<file path="config.mk">
export PLATFORM = asap7
export DESIGN_NAME = uart_rx_top
export DESIGN_NICKNAME = d
export VERILOG_FILES = /design/src/rtl/uart_pkg.sv /design/src/rtl/uart_rx_sampler.sv /design/src/rtl/uart_rx_top.sv
export SDC_FILE = /design/constraint.sdc
export NUM_CORES = 1
export LEC_CHECK = 0
export BUFFER_PORTS_ARGS = -buffer_cell BUFx2_ASAP7_75t_R
export CAP_MARGIN = 0
export CELL_PAD_IN_SITES_DETAIL_PLACEMENT = 2
export CELL_PAD_IN_SITES_GLOBAL_PLACEMENT = 2
export CORE_AREA = 1 1 12 9.5
export CORNER = BC
export DETAILED_ROUTE_END_ITERATION = 10
export DIE_AREA = 0 0 13 10.5
export GPL_TIMING_DRIVEN = 0
export PLACE_DENSITY_LB_ADDON = 0.1
export SLEW_MARGIN = 10
export SYNTH_ARGS = -nofsm -noshare
export SYNTH_HDL_FRONTEND = slang
export SYNTH_HIERARCHICAL = 1
export SYNTH_MINIMUM_KEEP_SIZE = 0
export SYNTH_SLANG_ARGS = --single-unit
export TNS_END_PERCENT = 5
</file>
<file path="constraint.sdc">
# times in ps, capacitances in fF
create_clock -name clk -period 240 [get_ports clk]
set_clock_uncertainty 10 [all_clocks]
set_input_delay 72 -clock clk [delete_from_list [all_inputs] [get_ports clk]]
set_output_delay 72 -clock clk [all_outputs]
set_load 3 [all_outputs]
</file>
<file path="src/rtl/uart_pkg.sv">
// Shared UART definitions: word-length encoding, receiver FSM states and
// the default oversampling rate.
package uart_pkg;

  // LCR word-length select encodings
  localparam logic [1:0] WLS_5 = 2'b00;
  localparam logic [1:0] WLS_6 = 2'b01;
  localparam logic [1:0] WLS_7 = 2'b10;
  localparam logic [1:0] WLS_8 = 2'b11;

  // baud_pulse ticks per bit period
  localparam int OS_RATE_DEF = 16;

  typedef enum logic [2:0] {
    IDLE      = 3'd0,
    START     = 3'd1,
    DATA      = 3'd2,
    PARITY    = 3'd3,
    STOP      = 3'd4,
    WAIT_HIGH = 3'd5
  } rx_state_t;

  // Number of data bits selected by the word-length field
  function automatic logic [3:0] wls_bits(input logic [1:0] wls);
    logic [3:0] n;
    case (wls)
      WLS_5:   n = 4'd5;
      WLS_6:   n = 4'd6;
      WLS_7:   n = 4'd7;
      WLS_8:   n = 4'd8;
      default: n = 4'd8;
    endcase
    return n;
  endfunction

endpackage

</file>
<file path="src/rtl/uart_rx_sampler.sv">
// RX line front end: metastability synchroniser, oversampling tick counter
// and mid-bit sampling. Build option RX_MAJORITY_VOTE_EN selects a 2-of-3
// majority over the three ticks ending at the mid-bit point; otherwise a
// single sample is taken at the mid-bit tick. Both give the same bit_valid
// timing.
module uart_rx_sampler
  import uart_pkg::*;
#(
  parameter int OS_RATE     = OS_RATE_DEF,  // even, >= 8
  parameter int SYNC_STAGES = 2             // >= 2
) (
  input  logic clk,
  input  logic rst,         // asynchronous, active low
  input  logic baud_pulse,
  input  logic rx,
  input  logic tick_clr,    // hold tick counter at 0 (receiver idle)
  output logic rx_s,
  output logic bit_valid,
  output logic bit_val
);

  localparam int TW = $clog2(OS_RATE);
  localparam logic [TW-1:0] MID  = TW'(OS_RATE / 2 - 1);
  localparam logic [TW-1:0] LAST = TW'(OS_RATE - 1);

  logic [SYNC_STAGES-1:0] sync_q;
  logic [TW-1:0]          tick_cnt;

  // Synchroniser; presets to idle-high so reset never looks like a start bit
  always_ff @(posedge clk or negedge rst) begin
    if (!rst) sync_q <= '1;
    else      sync_q <= {sync_q[SYNC_STAGES-2:0], rx};
  end

  assign rx_s = sync_q[SYNC_STAGES-1];

  // Tick counter wraps every bit period, so once aligned at the start bit
  // every later mid-bit point is exactly one bit period after the previous
  always_ff @(posedge clk or negedge rst) begin
    if (!rst)            tick_cnt <= '0;
    else if (tick_clr)   tick_cnt <= '0;
    else if (baud_pulse) tick_cnt <= (tick_cnt == LAST) ? '0 : tick_cnt + 1'b1;
  end

  assign bit_valid = baud_pulse && !tick_clr && (tick_cnt == MID);

`ifdef RX_MAJORITY_VOTE_EN
  logic [1:0] hist_q;

  // Last two tick samples; with the current one they form the vote window
  always_ff @(posedge clk or negedge rst) begin
    if (!rst)            hist_q <= 2'b11;
    else if (baud_pulse) hist_q <= {hist_q[0], rx_s};
  end

  assign bit_val = (hist_q[1] & hist_q[0]) | (hist_q[1] & rx_s) | (hist_q[0] & rx_s);
`else
  assign bit_val = rx_s;
`endif

endmodule

</file>
<file path="src/rtl/uart_rx_top.sv">
// 16550-style serial receiver. Frames 5-8 data bits with optional parity,
// checks the first stop bit and delivers each character with pe/fe/bi flags
// on a one-clock push strobe. Build option RX_MAJORITY_VOTE_EN (see
// uart_rx_sampler) enables 2-of-3 majority bit sampling.
//
// Handshake: push is a single-cycle strobe with no ready; the consumer must
// accept dout/pe/fe/bi on the cycle push is high. The values then hold until
// the next push.
module uart_rx_top
  import uart_pkg::*;
#(
  parameter int OS_RATE     = OS_RATE_DEF,
  parameter int SYNC_STAGES = 2
) (
  input  logic       clk,
  input  logic       rst,           // asynchronous, active low
  input  logic       baud_pulse,
  input  logic       rx,
  input  logic       pen,
  input  logic       eps,
  input  logic       sticky_parity,
  input  logic [1:0] wls,
  output logic       push,
  output logic [7:0] dout,
  output logic       pe,
  output logic       fe,
  output logic       bi,
  output logic       rx_busy,
  output logic [2:0] state_dbg
);

  rx_state_t state, next_state;

  logic       rx_s, bit_valid, bit_val;
  logic       tick_clr, load_cfg, take_data, take_par, take_stop;

  // Frame configuration, frozen at the start edge
  logic       pen_r, eps_r, sticky_r;
  logic [2:0] last_idx_r;

  logic [2:0] bit_cnt;
  logic [7:0] data_r;
  logic       par_err_r;
  logic       zero_r;       // every sampled bit of this frame so far was 0
  logic       exp_par;

  uart_rx_sampler #(
    .OS_RATE     (OS_RATE),
    .SYNC_STAGES (SYNC_STAGES)
  ) u_sampler (
    .clk        (clk),
    .rst        (rst),
    .baud_pulse (baud_pulse),
    .rx         (rx),
    .tick_clr   (tick_clr),
    .rx_s       (rx_s),
    .bit_valid  (bit_valid),
    .bit_val    (bit_val)
  );

  // State register
  always_ff @(posedge clk or negedge rst) begin
    if (!rst) state <= IDLE;
    else      state <= next_state;
  end

  // Next-state and per-state control strobes
  always_comb begin
    next_state = state;
    tick_clr   = 1'b0;
    load_cfg   = 1'b0;
    take_data  = 1'b0;
    take_par   = 1'b0;
    take_stop  = 1'b0;
    case (state)
      IDLE: begin
        // Counter held at 0 here, so a tick on the start-detect clock is dropped
        tick_clr = 1'b1;
        if (!rx_s) begin
          next_state = START;
          load_cfg   = 1'b1;
        end
      end
      START: begin
        if (bit_valid) next_state = bit_val ? IDLE : DATA;
      end
      DATA: begin
        if (bit_valid) begin
          take_data = 1'b1;
          if (bit_cnt == last_idx_r) next_state = pen_r ? PARITY : STOP;
        end
      end
      PARITY: begin
        if (bit_valid) begin
          take_par   = 1'b1;
          next_state = STOP;
        end
      end
      STOP: begin
        if (bit_valid) begin
          take_stop  = 1'b1;
          // A low stop bit means break or line fault: wait for the line to recover
          next_state = bit_val ? IDLE : WAIT_HIGH;
        end
      end
      WAIT_HIGH: begin
        if (rx_s) next_state = IDLE;
      end
      default: next_state = IDLE;
    endcase
  end

  // Parity the transmitter should have sent for the bits received so far
  always_comb begin
    exp_par = 1'b0;
    if (sticky_r)   exp_par = ~eps_r;
    else if (eps_r) exp_par = ^data_r;
    else            exp_par = ~^data_r;
  end

  // Frame datapath and the registered character/flag outputs
  always_ff @(posedge clk or negedge rst) begin
    if (!rst) begin
      pen_r      <= 1'b0;
      eps_r      <= 1'b0;
      sticky_r   <= 1'b0;
      last_idx_r <= 3'd0;
      bit_cnt    <= 3'd0;
      data_r     <= 8'h00;
      par_err_r  <= 1'b0;
      zero_r     <= 1'b0;
      push       <= 1'b0;
      dout       <= 8'h00;
      pe         <= 1'b0;
      fe         <= 1'b0;
      bi         <= 1'b0;
    end else begin
      push <= take_stop;
      if (load_cfg) begin
        pen_r      <= pen;
        eps_r      <= eps;
        sticky_r   <= sticky_parity;
        last_idx_r <= 3'(wls_bits(wls) - 4'd1);
        bit_cnt    <= 3'd0;
        data_r     <= 8'h00;
        par_err_r  <= 1'b0;
        zero_r     <= 1'b1;
      end
      if (take_data) begin
        data_r[bit_cnt] <= bit_val;
        bit_cnt         <= bit_cnt + 3'd1;
        zero_r          <= zero_r & ~bit_val;
      end
      if (take_par) begin
        par_err_r <= (bit_val != exp_par);
        zero_r    <= zero_r & ~bit_val;
      end
      if (take_stop) begin
        dout <= data_r;
        pe   <= par_err_r;
        fe   <= ~bit_val;
        bi   <= zero_r & ~bit_val;
      end
    end
  end

  assign rx_busy   = (state != IDLE);
  assign state_dbg = state;

endmodule

</file>
==> results of run 1 <==
final cells by class:
type	count	share of cell area (%)
clock buffers	6	1.936
multi-input cells	126	35.69
tie cells	40	4.556
well taps	62	4.708
flip-flops and latches	40	39.48
inverters	34	4.404
repair buffers	33	6.644
plain buffers	9	2.354
clock inverters	1	0.2278
synthesized netlist by cell type (2+ instances only):
library cell	number	area share, %
OAI21x1	9	3.3
OR3x1	14	3.9
DFFASRHQNx1	40	48
BUFx3	2	0.55
OR2x2	2	0.55
AO32x1	2	0.74
OR4x1	2	0.65
AND2x4	2	0.92
AND2x2	9	2.5
BUFx6f	4	1.8
BUFx2	6	1.4
NAND2x1	16	4.4
TIEHIx1	2	0.28
OA21x2	20	6.5
OAI22x1	2	0.92
INVx1	29	4.0
XNOR2x1	2	1.1
XOR2x2	4	2.0
AND3x1	9	2.5
XNOR2x2	7	3.6
AO21x1	10	2.8
NOR2x1	5	1.4
INVx2	2	0.37
repair_timing:
item | in CTS | in global routing
setup buffers | 6 | 3
setup endpoints to repair | 24 | 14
pin swaps | 2 | 1
gates resized for setup | 8 | 2
registers in the layout, summed over array words and instances (netlist names):
register and cells:
eps_r 1, par_err_r 1, zero_r 1, u_sampler/sync_q 2
data_r 8, pen_r 1, pe 1, sticky_r 1
push 1, last_idx_r 3, state_dbg 3, dout 8
fe 1, bi 1, u_sampler/tick_cnt 4, bit_cnt 3
worst max path at each step:
stage | from | end | slack, ps | cells past startpoint
after global routing | u_sampler/tick_cnt[1] | state_dbg[1] | -1 | 9
final | u_sampler/tick_cnt[1] | state_dbg[1] | 7 | 9
after detailed placement | baud_pulse | dout[1] | -32 | 8
after floorplan | state_dbg[0] | state_dbg[1] | -3 | 11
after global placement | baud_pulse | dout[1] | -31 | 8
after CTS | state_dbg[0] | rx_busy | 0.8 | 5
where the power goes:
part	switching, uW	internal (uW)
clock network	86.7	80.8
logic	259	250
registers	37.9	290
total	383	621
worst max-delay path, delay by kind of cell (launching register included):
| family | cells | cell delay [ps] |
|---|---|---|
| AO/OA/AOI/OAI | 3 | 44 |
| buffers and inverters | 2 | 31 |
| flip-flops | 1 | 49 |
| AND/OR/NAND/NOR | 4 | 86 |
per-layer routing:
layer	track usage (%)	routed length, um	vias to the layer above
M1	-	-	790
M2	14.21	277	1198
M3	10.98	291	55
M4	1.778	25	22
M5	1.708	19	0
M6	0	0	0
M7	0	0	-
placed cells by master, fill, tap and decap left out, types with 7 or more instances in the layout:
cell         Yosys  final
DFFASRHQNx1     40     40
TIEHIx1          2     40
INVx1           29     28
BUFx2            6     27
OA21x2          20     20
NAND2x1         16     16
OR3x1           14     14
BUFx3            2     12
AO21x1          10     10
OAI21x1          9      9
AND2x2           9      9
AND3x1           9      7
XNOR2x2          7      7
logic make-up after synthesis:
kind of cell           after synthesis
flip-flops                          40
AO/OA/AOI/OAI                       49
other                                2
buffers and inverters               46
XOR/XNOR                            13
AND/OR/NAND/NOR                     64
per-stage QoR:
stage | utilization, % | worst slack [ps] | std cells | power, uW
global route | 41.86 | -1.129 | 351 | 1046
detailed placement | 40.12 | -31.97 | 338 | 820.7
floorplan | - | -2.644 | 252 | 727.7
CTS | 41.92 | 0.8373 | 351 | 1021
finish | 41.86 | 6.575 | 351 | 1004
global placement | 40.12 | -30.95 | 338 | 814.8
==> flow_metrics.env, run 1 <==
export IMPL_std_cell_core_area_um2=91.75
export IMPL_dieWidth_um=13
export IMPL_cp_arrival_ps=254
export IMPL_cp_start_kind="flip-flop"
export IMPL_detail_route_antenna_nets=0
export IMPL_fillCellCount=586
export IMPL_via_count=2065
export IMPL_hold_path_startpoint="rx"
export IMPL_worstMarginPinSlew_ps=141.3
export IMPL_layout_drive_gt1_share_pct=37.37
export IMPL_sequential_area_um2=15.16
export IMPL_grt_max_degree=41
export IMPL_maxClockFrequency_ghz=4.284
export IMPL_post_synth_fa_ha_maj_area_fraction_pct=0
export IMPL_critical_path_top_cell_by_count="AND3x4"
export IMPL_drt_initial_drc_count=60
export IMPL_num_nets_final=298
export IMPL_postSynth_asyncResetShare_pct=100.0
export IMPL_ys_seq_area_share_pct=48.01
export IMPL_startpoint_of_the_worst_register_to_register_path="u_sampler/tick_cnt[1]"
export IMPL_multiInputGateArea_um2=13.71
export IMPL_synth_main_ff_cell="DFFASRHQNx1"
export IMPL_ir_worst_vdd_uv=7160
export IMPL_timing_max_cap_violations=0
export IMPL_worst_r2r_path_depth=9
export IMPL_simple_gate_share_of_the_synthesized_area_pct=18.93
export IMPL_layout_area_overhead_vs_synth_pct=21.61
export IMPL_rows=31
export IMPL_grtUsageTotal_pct=5.848
export IMPL_outcome="completed"
export IMPL_power_leakage_uw=0.02039
export IMPL_die_height_um=10.50
export IMPL_combinational_family_with_the_most_area_after_synthesis="simple AND/OR/NAND/NOR gates"
export IMPL_initial_core_util_pct=34.42
export IMPL_fin_max_slew_vios=0
export IMPL_design_die_area_um2=136.5
export IMPL_drt_wl_total_um=614
export IMPL_critPathMaxStageDelay_ps=49
export IMPL_clockRootBuffer="BUFx4"
export IMPL_synth_area_per_inst_um2=0.1476
export IMPL_worst_r2r_setup_slack_ps=7
export IMPL_synthCells=214
export IMPL_setup_viol_count_final=0
export IMPL_setup_worst_path_class="reg -> reg"
export IMPL_worstSetupEndpointType="flip-flop"
export IMPL_path_cells="INVx1 -> AND3x4 -> AND3x4 -> AND3x1 -> AOI211x1 -> AO32x1 -> BUFx6f -> OR3x1 -> AOI21x1"
export IMPL_cts_hold_fix_buffers=0
export IMPL_hold_path_depth=1
export IMPL_n_diodes=0
export IMPL_timing_critical_path_required_ps=261
export IMPL_post_synth_num_cell_types=37
export IMPL_yosys_warnings=33
export IMPL_netlist_area_um2=31.58
export IMPL_crit_fanout=6
export IMPL_routed_wire_length_per_instance_um=1.749
export IMPL_synth_compound_gate_area_share_pct=17.04
export IMPL_clock_latency_ps=42
export IMPL_clk_path_buf_depth=2
export IMPL_finalCriticalPeriod_ps=233.4
export IMPL_max_slew_margin_pct=55.84
export IMPL_post_dp_hpwl_um=440.2
export IMPL_period_share_pct=97.26
export IMPL_grt_pass1_wl_mm=1.019
export IMPL_htree_levels=2
export IMPL_tritonroute_pass_1_iters=2
export IMPL_setup_tns_final_ps=0
export IMPL_clock_sink_count=40
export IMPL_yosys_area_share_xor_xnor_pct=6.694
export IMPL_hold_path_class="in -> reg"
export IMPL_io_buffers=24
export IMPL_io_pins=25
export IMPL_cts_made_buffers=5
export IMPL_placedInstanceArea_um2=36.81
export IMPL_grt_remaining_overflow=0
export IMPL_finish_instance_area_um2=38.40
export IMPL_gp_routability_congestion=0.5146
export IMPL_number_of_global_route_vias_before_repair=2071
export IMPL_fin_worst_hold_slack_ps=15.99
export IMPL_regToRegEndpoint="state_dbg[1]"
export IMPL_pwr_density_cell_mw_per_mm2=26140
export IMPL_tritoncts="done"
export IMPL_critical_path_slowest_cell="DFFASRHQNx1"
export IMPL_drt_vias_per_instance=5.883
export IMPL_post_route_drc_count=0
export IMPL_synth_seq_cells=40
export IMPL_clk_pin_slew_worst_paths_ps=19
export IMPL_final_hold_violation_count=0
export IMPL_min_delay_worst_endpoint="u_sampler/sync_q[0]"
No activity file was read; power rests on OpenSTA's default activity.
==> run 2, diff against run 1 <==
--- a/config.mk
+++ b/config.mk
@@ -7,14 +7,12 @@
 export LEC_CHECK = 0
 export BUFFER_PORTS_ARGS = -buffer_cell BUFx2_ASAP7_75t_R
 export CAP_MARGIN = 0
-export CELL_PAD_IN_SITES_DETAIL_PLACEMENT = 2
-export CELL_PAD_IN_SITES_GLOBAL_PLACEMENT = 2
-export CORE_AREA = 1 1 12 9.5
+export CORE_AREA = 1 1 10.1 8
 export CORNER = BC
 export DETAILED_ROUTE_END_ITERATION = 10
-export DIE_AREA = 0 0 13 10.5
+export DIE_AREA = 0 0 11.1 9
 export GPL_TIMING_DRIVEN = 0
-export PLACE_DENSITY_LB_ADDON = 0.1
+export PLACE_DENSITY = 0.76
 export SLEW_MARGIN = 10
 export SYNTH_ARGS = -nofsm -noshare
 export SYNTH_HDL_FRONTEND = slang
==> run 2 against run 1 <==
Flip-flop and latch count stayed put; register-to-register slack got worse by 4 ps; count of clock-buffer cells in the layout up 2; critical path depth decreased by 4; power is 1.2% lower; first-iteration DRC count is 5.0% higher; non-clock buffer count is 2 higher; worst hold slack better by 3.1 ps; utilization rose by 21 points; fmax shrank 1.8%; global-route usage up 0.81 points; via count is essentially flat; highest routed layer unchanged.
==> flow_metrics.env, run 2 (synthesis results as in run 1) <==
export IMPL_instances_no_fill=342
export IMPL_worstMarginPinSlew_ps=129.8
export IMPL_n_diodes=0
export IMPL_num_nets_final=300
export IMPL_cts_made_buffers=5
export IMPL_regToRegEndpoint="state_dbg[1]"
export IMPL_number_of_global_route_vias_before_repair=1886
export IMPL_cp_arrival_ps=156
export IMPL_io_pins=25
export IMPL_io_buffers=24
export IMPL_via_count=2064
export IMPL_setup_worst_path_class="reg -> out"
export IMPL_setup_repair_after_global_routing_missed_its_margin="yes"
export IMPL_power_leakage_uw=0.02064
export IMPL_tritoncts="done"
export IMPL_cts_hold_fix_buffers=0
export IMPL_path_cells="BUFx6f -> AND3x1 -> BUFx6f -> INVx1 -> BUFx3"
export IMPL_placedInstanceArea_um2=36.46
export IMPL_critical_path_slowest_cell="DFFASRHQNx1"
export IMPL_post_route_drc_count=0
export IMPL_layout_drive_gt1_share_pct=38.70
export IMPL_worst_r2r_path_depth=11
export IMPL_place_inst=326
export IMPL_worstSetupEndpointType="primary output"
export IMPL_mostFrequentLayoutCells="DFFASRHQNx1, TIEHIx1, BUFx2, INVx1, OA21x2"
export IMPL_tritonroute_pass_1_iters=4
export IMPL_ir_worst_vdd_uv=6712
export IMPL_startpoint_of_the_worst_register_to_register_path="state_dbg[0]"
export IMPL_clockRootBuffer="BUFx2"
export IMPL_critical_path_top_cell_by_count="BUFx6f"
export IMPL_final_hold_violation_count=0
export IMPL_cp_start_kind="flip-flop"
export IMPL_finish_instance_area_um2=38.24
export IMPL_clock_latency_ps=39
export IMPL_post_dp_hpwl_um=363.5
export IMPL_initial_core_util_pct=51.57
export IMPL_critical_path_source="state_dbg[1]"
export IMPL_cp_top_family="buffers and inverters"
export IMPL_wl_m3_um=234
export IMPL_hold_path_startpoint="rx"
export IMPL_clk_path_buf_depth=2
export IMPL_drt_wl_total_um=504
export IMPL_pwr_density_cell_mw_per_mm2=25920
export IMPL_timing_max_cap_violations=0
export IMPL_worst_r2r_setup_slack_ps=3
export IMPL_min_delay_worst_endpoint="u_sampler/sync_q[0]"
export IMPL_htree_levels=2
export IMPL_design_die_area_um2=99.90
export IMPL_hold_path_class="in -> reg"
export IMPL_route_m4_wl_um=39
export IMPL_std_cell_core_area_um2=61.24
export IMPL_dieWidth_um=11.10
export IMPL_period_share_pct=99.05
export IMPL_setup_viol_count_final=0
export IMPL_rows=25
export IMPL_drt_m2_wl_um=213
export IMPL_reg_top3="data_r: 8 flops, dout: 8 flops, u_sampler/tick_cnt: 4 flops"
export IMPL_finalCriticalPeriod_ps=237.7
export IMPL_grt_remaining_overflow=0
export IMPL_max_slew_margin_pct=59.45
export IMPL_grt_pass1_wl_um=843
export IMPL_fin_max_slew_vios=0
export IMPL_routed_wire_length_per_instance_um=1.474
export IMPL_grtUsageTotal_pct=6.656
export IMPL_outcome="completed"
export IMPL_timing_critical_path_required_ps=158
export IMPL_critPathMaxStageDelay_ps=46
export IMPL_detail_route_antenna_nets=0
export IMPL_drt_vias_per_instance=6.035
export IMPL_layout_area_overhead_vs_synth_pct=21.10
export IMPL_grt_max_degree=41
export IMPL_clock_sink_count=40
export IMPL_die_height_um=9
export IMPL_maxClockFrequency_ghz=4.207
export IMPL_crit_fanout=4
export IMPL_cp_num_buf_inv=4
export IMPL_setup_tns_final_ps=0
export IMPL_hold_path_depth=1
export IMPL_drt_initial_drc_count=63
export IMPL_gp_routability_congestion=0.5275
export IMPL_clk_pin_slew_worst_paths_ps=27
## run 2: timing repair
action,4_1_cts,5_1_grt
setup buffers,8,0
resized for setup,7,5
pin swaps,2,5
endpoints found under the setup margin,22,12
## run 2: worst max path at each step
stage | end | slack (ps) | cells after the start
2_1_floorplan | state_dbg[1] | -3 | 11
3_3_place_gp | dout[1] | -26 | 8
3_5_place_dp | dout[1] | -29 | 8
4_1_cts | rx_busy | 2 | 5
5_1_grt | rx_busy | -3 | 5
6_report | rx_busy | 2 | 5
## run 2: area by class of cell
cell class              instances  area [um^2]
inverters                      34        1.720
flip-flops and latches         40        15.16
clock buffers                   8       0.6853
plain buffers                  12        1.341
fillers                       320        22.99
repair buffers                 32        2.464
well taps                      50        1.458
tie cells                      40        1.750
multi-input cells             126        13.66
## run 2: routing by layer
metal | global-route usage (%) | share of wire [%] | vias to the layer above
M6 | 0 | 0 | 0
M4 | 2.298 | 7.7 | 19
M5 | 2.060 | 3.4 | 0
M7 | 0 | 0 | -
M3 | 12.51 | 46 | 97
M2 | 15.76 | 42 | 1153
M1 | - | - | 795
## run 2: report_power, final
group          total (uW)  switching [uW]  internal, uW  leakage (uW)
Clock                 136            78.3          57.4      0.000457
Sequential            326            37.2           289       0.00428
Combinational         529             261           268        0.0159
## run 2: per-stage QoR
stage | hold slack [ps] | total power, uW | utilization (%) | setup slack (ps)
finish | 19.08 | 991.4 | 62.45 | 2.274
CTS | 18.97 | 990.7 | 62.26 | 2.329
floorplan | 20.83 | 727.7 | - | -2.644
global route | 17.29 | 1026 | 62.45 | -2.598
global placement | 20.93 | 809.1 | 59.55 | -26.34
detailed placement | 21.60 | 814.6 | 59.55 | -28.60
==> run 3, diff against run 2 <==
--- a/config.mk
+++ b/config.mk
@@ -5,12 +5,13 @@
 export SDC_FILE = /design/constraint.sdc
 export NUM_CORES = 1
 export LEC_CHECK = 0
+export ABC_AREA = 1
 export BUFFER_PORTS_ARGS = -buffer_cell BUFx2_ASAP7_75t_R
 export CAP_MARGIN = 0
-export CORE_AREA = 1 1 10.1 8
+export CORE_AREA = 1 1 10.2 8.1
 export CORNER = BC
 export DETAILED_ROUTE_END_ITERATION = 10
-export DIE_AREA = 0 0 11.1 9
+export DIE_AREA = 0 0 11.2 9.1
 export GPL_TIMING_DRIVEN = 0
 export PLACE_DENSITY = 0.76
 export SLEW_MARGIN = 10
==> run 3 against run 2 <==
Final cell count rose by 5.0%; power fell by 27%; clock power rose by 10%; flip-flop and latch count did not move; highest routed layer unchanged.
==> flow_metrics.env, run 3 <==
export IMPL_setup_repair_after_global_routing_missed_its_margin="no"
export IMPL_p_total_uw=728.4
export IMPL_clk_pin_slew_worst_paths_ps=28
export IMPL_startpoint_of_the_worst_register_to_register_path="state_dbg[2]"
export IMPL_worst_r2r_setup_slack_ps=11
export IMPL_crit_fanout=5
export IMPL_sequential_area_um2=15.16
export IMPL_hold_path_class="in -> reg"
export IMPL_critical_path_source="state_dbg[2]"
export IMPL_io_pins=25
export IMPL_switching_share_pct=42.78
export IMPL_synth_main_ff_cell="DFFASRHQNx1"
export IMPL_power_leakage_uw=0.01964
export IMPL_postSynth_asyncResetShare_pct=100.0
export IMPL_dieWidth_um=11.20
export IMPL_initial_core_util_pct=50.91
export IMPL_clock_latency_ps=41
export IMPL_mostFrequentLayoutCells="DFFASRHQNx1, TIEHIx1, AO21x1, INVx1, BUFx2"
export IMPL_yosys_warnings=33
export IMPL_critical_path_slowest_cell="DFFASRHQNx1"
export IMPL_clk_path_buf_depth=2
export IMPL_max_slew_margin_pct=59.55
export IMPL_p_int_uw=416.8
export IMPL_post_synth_num_cell_types=33
export IMPL_drt_vias_per_instance=5.875
export IMPL_synth_top_area_share_pct=46.49
export IMPL_grt_max_degree=41
export IMPL_reg_top3="data_r: 8 flops, dout: 8 flops, u_sampler/tick_cnt: 4 flops"
export IMPL_share_comb_of_total_power_pct=46.5
export IMPL_grtUsageTotal_pct=6.778
export IMPL_period_share_pct=97.65
export IMPL_number_of_global_route_vias_before_repair=1967
export IMPL_cp_start_kind="flip-flop"
export IMPL_rows=26
export IMPL_layout_area_overhead_vs_synth_pct=19.85
export IMPL_post_dp_hpwl_um=377.2
export IMPL_worstMarginPinSlew_ps=129.4
export IMPL_finalCriticalPeriod_ps=234.4
export IMPL_synth_area_per_inst_um2=0.1424
export IMPL_final_hold_violation_count=0
export IMPL_multiInputGateArea_um2=14.89
export IMPL_num_nets_final=315
export IMPL_die_height_um=9.100
export IMPL_routed_wire_length_per_instance_um=1.435
export IMPL_synthCells=229
export IMPL_crit_cells=4
export IMPL_cell_type_with_the_highest_aggregate_area_in_the_netlist="DFFASRHQNx1"
export IMPL_htree_levels=2
export IMPL_clock_sink_count=40
export IMPL_via_count=2109
export IMPL_cp_arrival_ps=152
export IMPL_power_switching_uw=311.6
export IMPL_setup_viol_count_final=0
export IMPL_pwr_density_cell_mw_per_mm2=18630
export IMPL_n_diodes=0
export IMPL_critical_path_top_cell_by_count="BUFx3"
export IMPL_grt_pass1_wl_um=866
export IMPL_detail_route_antenna_nets=0
export IMPL_fillCellCount=359
export IMPL_setup_worst_path_class="reg -> out"
export IMPL_place_inst=343
export IMPL_ir_worst_vdd_uv=4089
export IMPL_timing_critical_path_required_ps=158
export IMPL_synth_seq_cells=40
export IMPL_design_die_area_um2=101.9
export IMPL_critical_path_sink="state_dbg[2]"
export IMPL_tritonroute_pass_1_iters=4
export IMPL_grt_remaining_overflow=0
export IMPL_ys_seq_area_share_pct=46.49
export IMPL_outcome="completed"
export IMPL_synthMostInstantiatedCell="DFFASRHQNx1"
export IMPL_clockRootBuffer="BUFx2"
export IMPL_drt_wl_total_um=515
export IMPL_io_buffers=24
export IMPL_synthTopCellsByCount="DFFASRHQNx1, AO21x1, INVx1"
export IMPL_post_route_drc_count=0
export IMPL_timing_max_cap_violations=0
export IMPL_netlist_area_um2=32.62
export IMPL_yosys_top_cells_area="DFFASRHQNx1, AO21x1, NOR2x1"
export IMPL_instances_no_fill=359
export IMPL_cp_top_family="buffers and inverters"
export IMPL_worstSetupEndpointType="primary output"
export IMPL_fin_max_slew_vios=0
export IMPL_cts_made_buffers=5
export IMPL_regToRegEndpoint="data_r[2]"
export IMPL_layout_drive_gt1_share_pct=30.29
export IMPL_power_share_of_the_sequential_group_pct=32.8
export IMPL_drt_initial_drc_count=72
export IMPL_gp_routability_congestion=0.5384
export IMPL_tritoncts="done"
export IMPL_path_cells="BUFx3 -> BUFx3 -> INVx4 -> BUFx2"
export IMPL_power_frac_clock_pct=20.7
export IMPL_maxClockFrequency_ghz=4.267
export IMPL_cts_hold_fix_buffers=0
export IMPL_std_cell_core_area_um2=64.06
export IMPL_critPathMaxStageDelay_ps=54
export IMPL_worst_r2r_path_depth=9
export IMPL_cp_num_buf_inv=4
run 3: how the worst min path moves through the flow:
stage                   startpoint                  end  slack [ps]  cells past startpoint
2_1_floorplan  u_sampler/sync_q[0]  u_sampler/sync_q[1]          21                      1
3_3_place_gp   u_sampler/sync_q[0]  u_sampler/sync_q[1]          21                      1
3_5_place_dp   u_sampler/sync_q[0]  u_sampler/sync_q[1]          22                      1
5_1_grt                         rx  u_sampler/sync_q[0]          14                      1
4_1_cts                         rx  u_sampler/sync_q[0]          17                      1
6_report                        rx  u_sampler/sync_q[0]          17                      1
run 3: cell type report:
cell class | count | share of cell area [%]
plain buffers | 6 | 1.417
clock buffers | 6 | 1.529
clock inverters | 2 | 0.4103
inverters | 39 | 4.886
multi-input cells | 141 | 38.08
flip-flops and latches | 40 | 38.79
well taps | 52 | 3.879
tie cells | 40 | 4.476
repair buffers | 33 | 6.527
run 3: timing repair:
action	in CTS	in global routing
pin swaps	1	2
setup buffers	7	2
setup endpoints to repair	23	4
gates resized for setup	0	1
run 3: power groups by stage:
stage          combinational (uW)  sequential (uW)  clock (uW)
2_1_floorplan                 261              248           0
3_3_place_gp                  298              251           0
3_5_place_dp                  301              251           0
4_1_cts                       339              239         152
5_1_grt                       354              241         160
6_report                      339              239         150
run 3: stage by stage:
| step | area, um^2 | setup slack [ps] | utilization, % | hold WS (ps) | setup TNS (ps) |
|---|---|---|---|---|---|
| 6_report | 39.09 | 5.634 | 61.02 | 17.22 | 0 |
| 3_5_place_dp | 37.67 | -11.77 | 58.81 | 21.74 | -103.2 |
| 5_1_grt | 39.09 | 1.132 | 61.02 | 13.99 | 0 |
| 2_1_floorplan | 34.41 | 0.003608 | - | 20.83 | 0 |
| 4_1_cts | 39.05 | 0.4590 | 60.95 | 16.97 | 0 |
| 3_3_place_gp | 37.67 | -10.69 | 58.81 | 21.29 | -88.79 |
run 3: cell families after synthesis:
group,count (synthesis),share of synthesized area (%)
xor gates and xnor gates,12,5.901
other,2,0.2682
buffers and inverters,46,7.778
DFF,40,46.49
and+or+nand+nor,74,22.98
AOI/OAI and AO/OA,55,16.58
run 3: routing by layer:
| metal | wire length, um | GRT usage (%) | share of wire, % | vias up |
|---|---|---|---|---|
| M7 | 0 | 0 | 0 | - |
| M3 | 245 | 12.68 | 48 | 112 |
| M4 | 54 | 2.426 | 10 | 17 |
| M6 | 0 | 0 | 0 | 0 |
| M5 | 14 | 2.208 | 2.7 | 0 |
| M1 | - | - | - | 834 |
| M2 | 201 | 15.90 | 39 | 1146 |
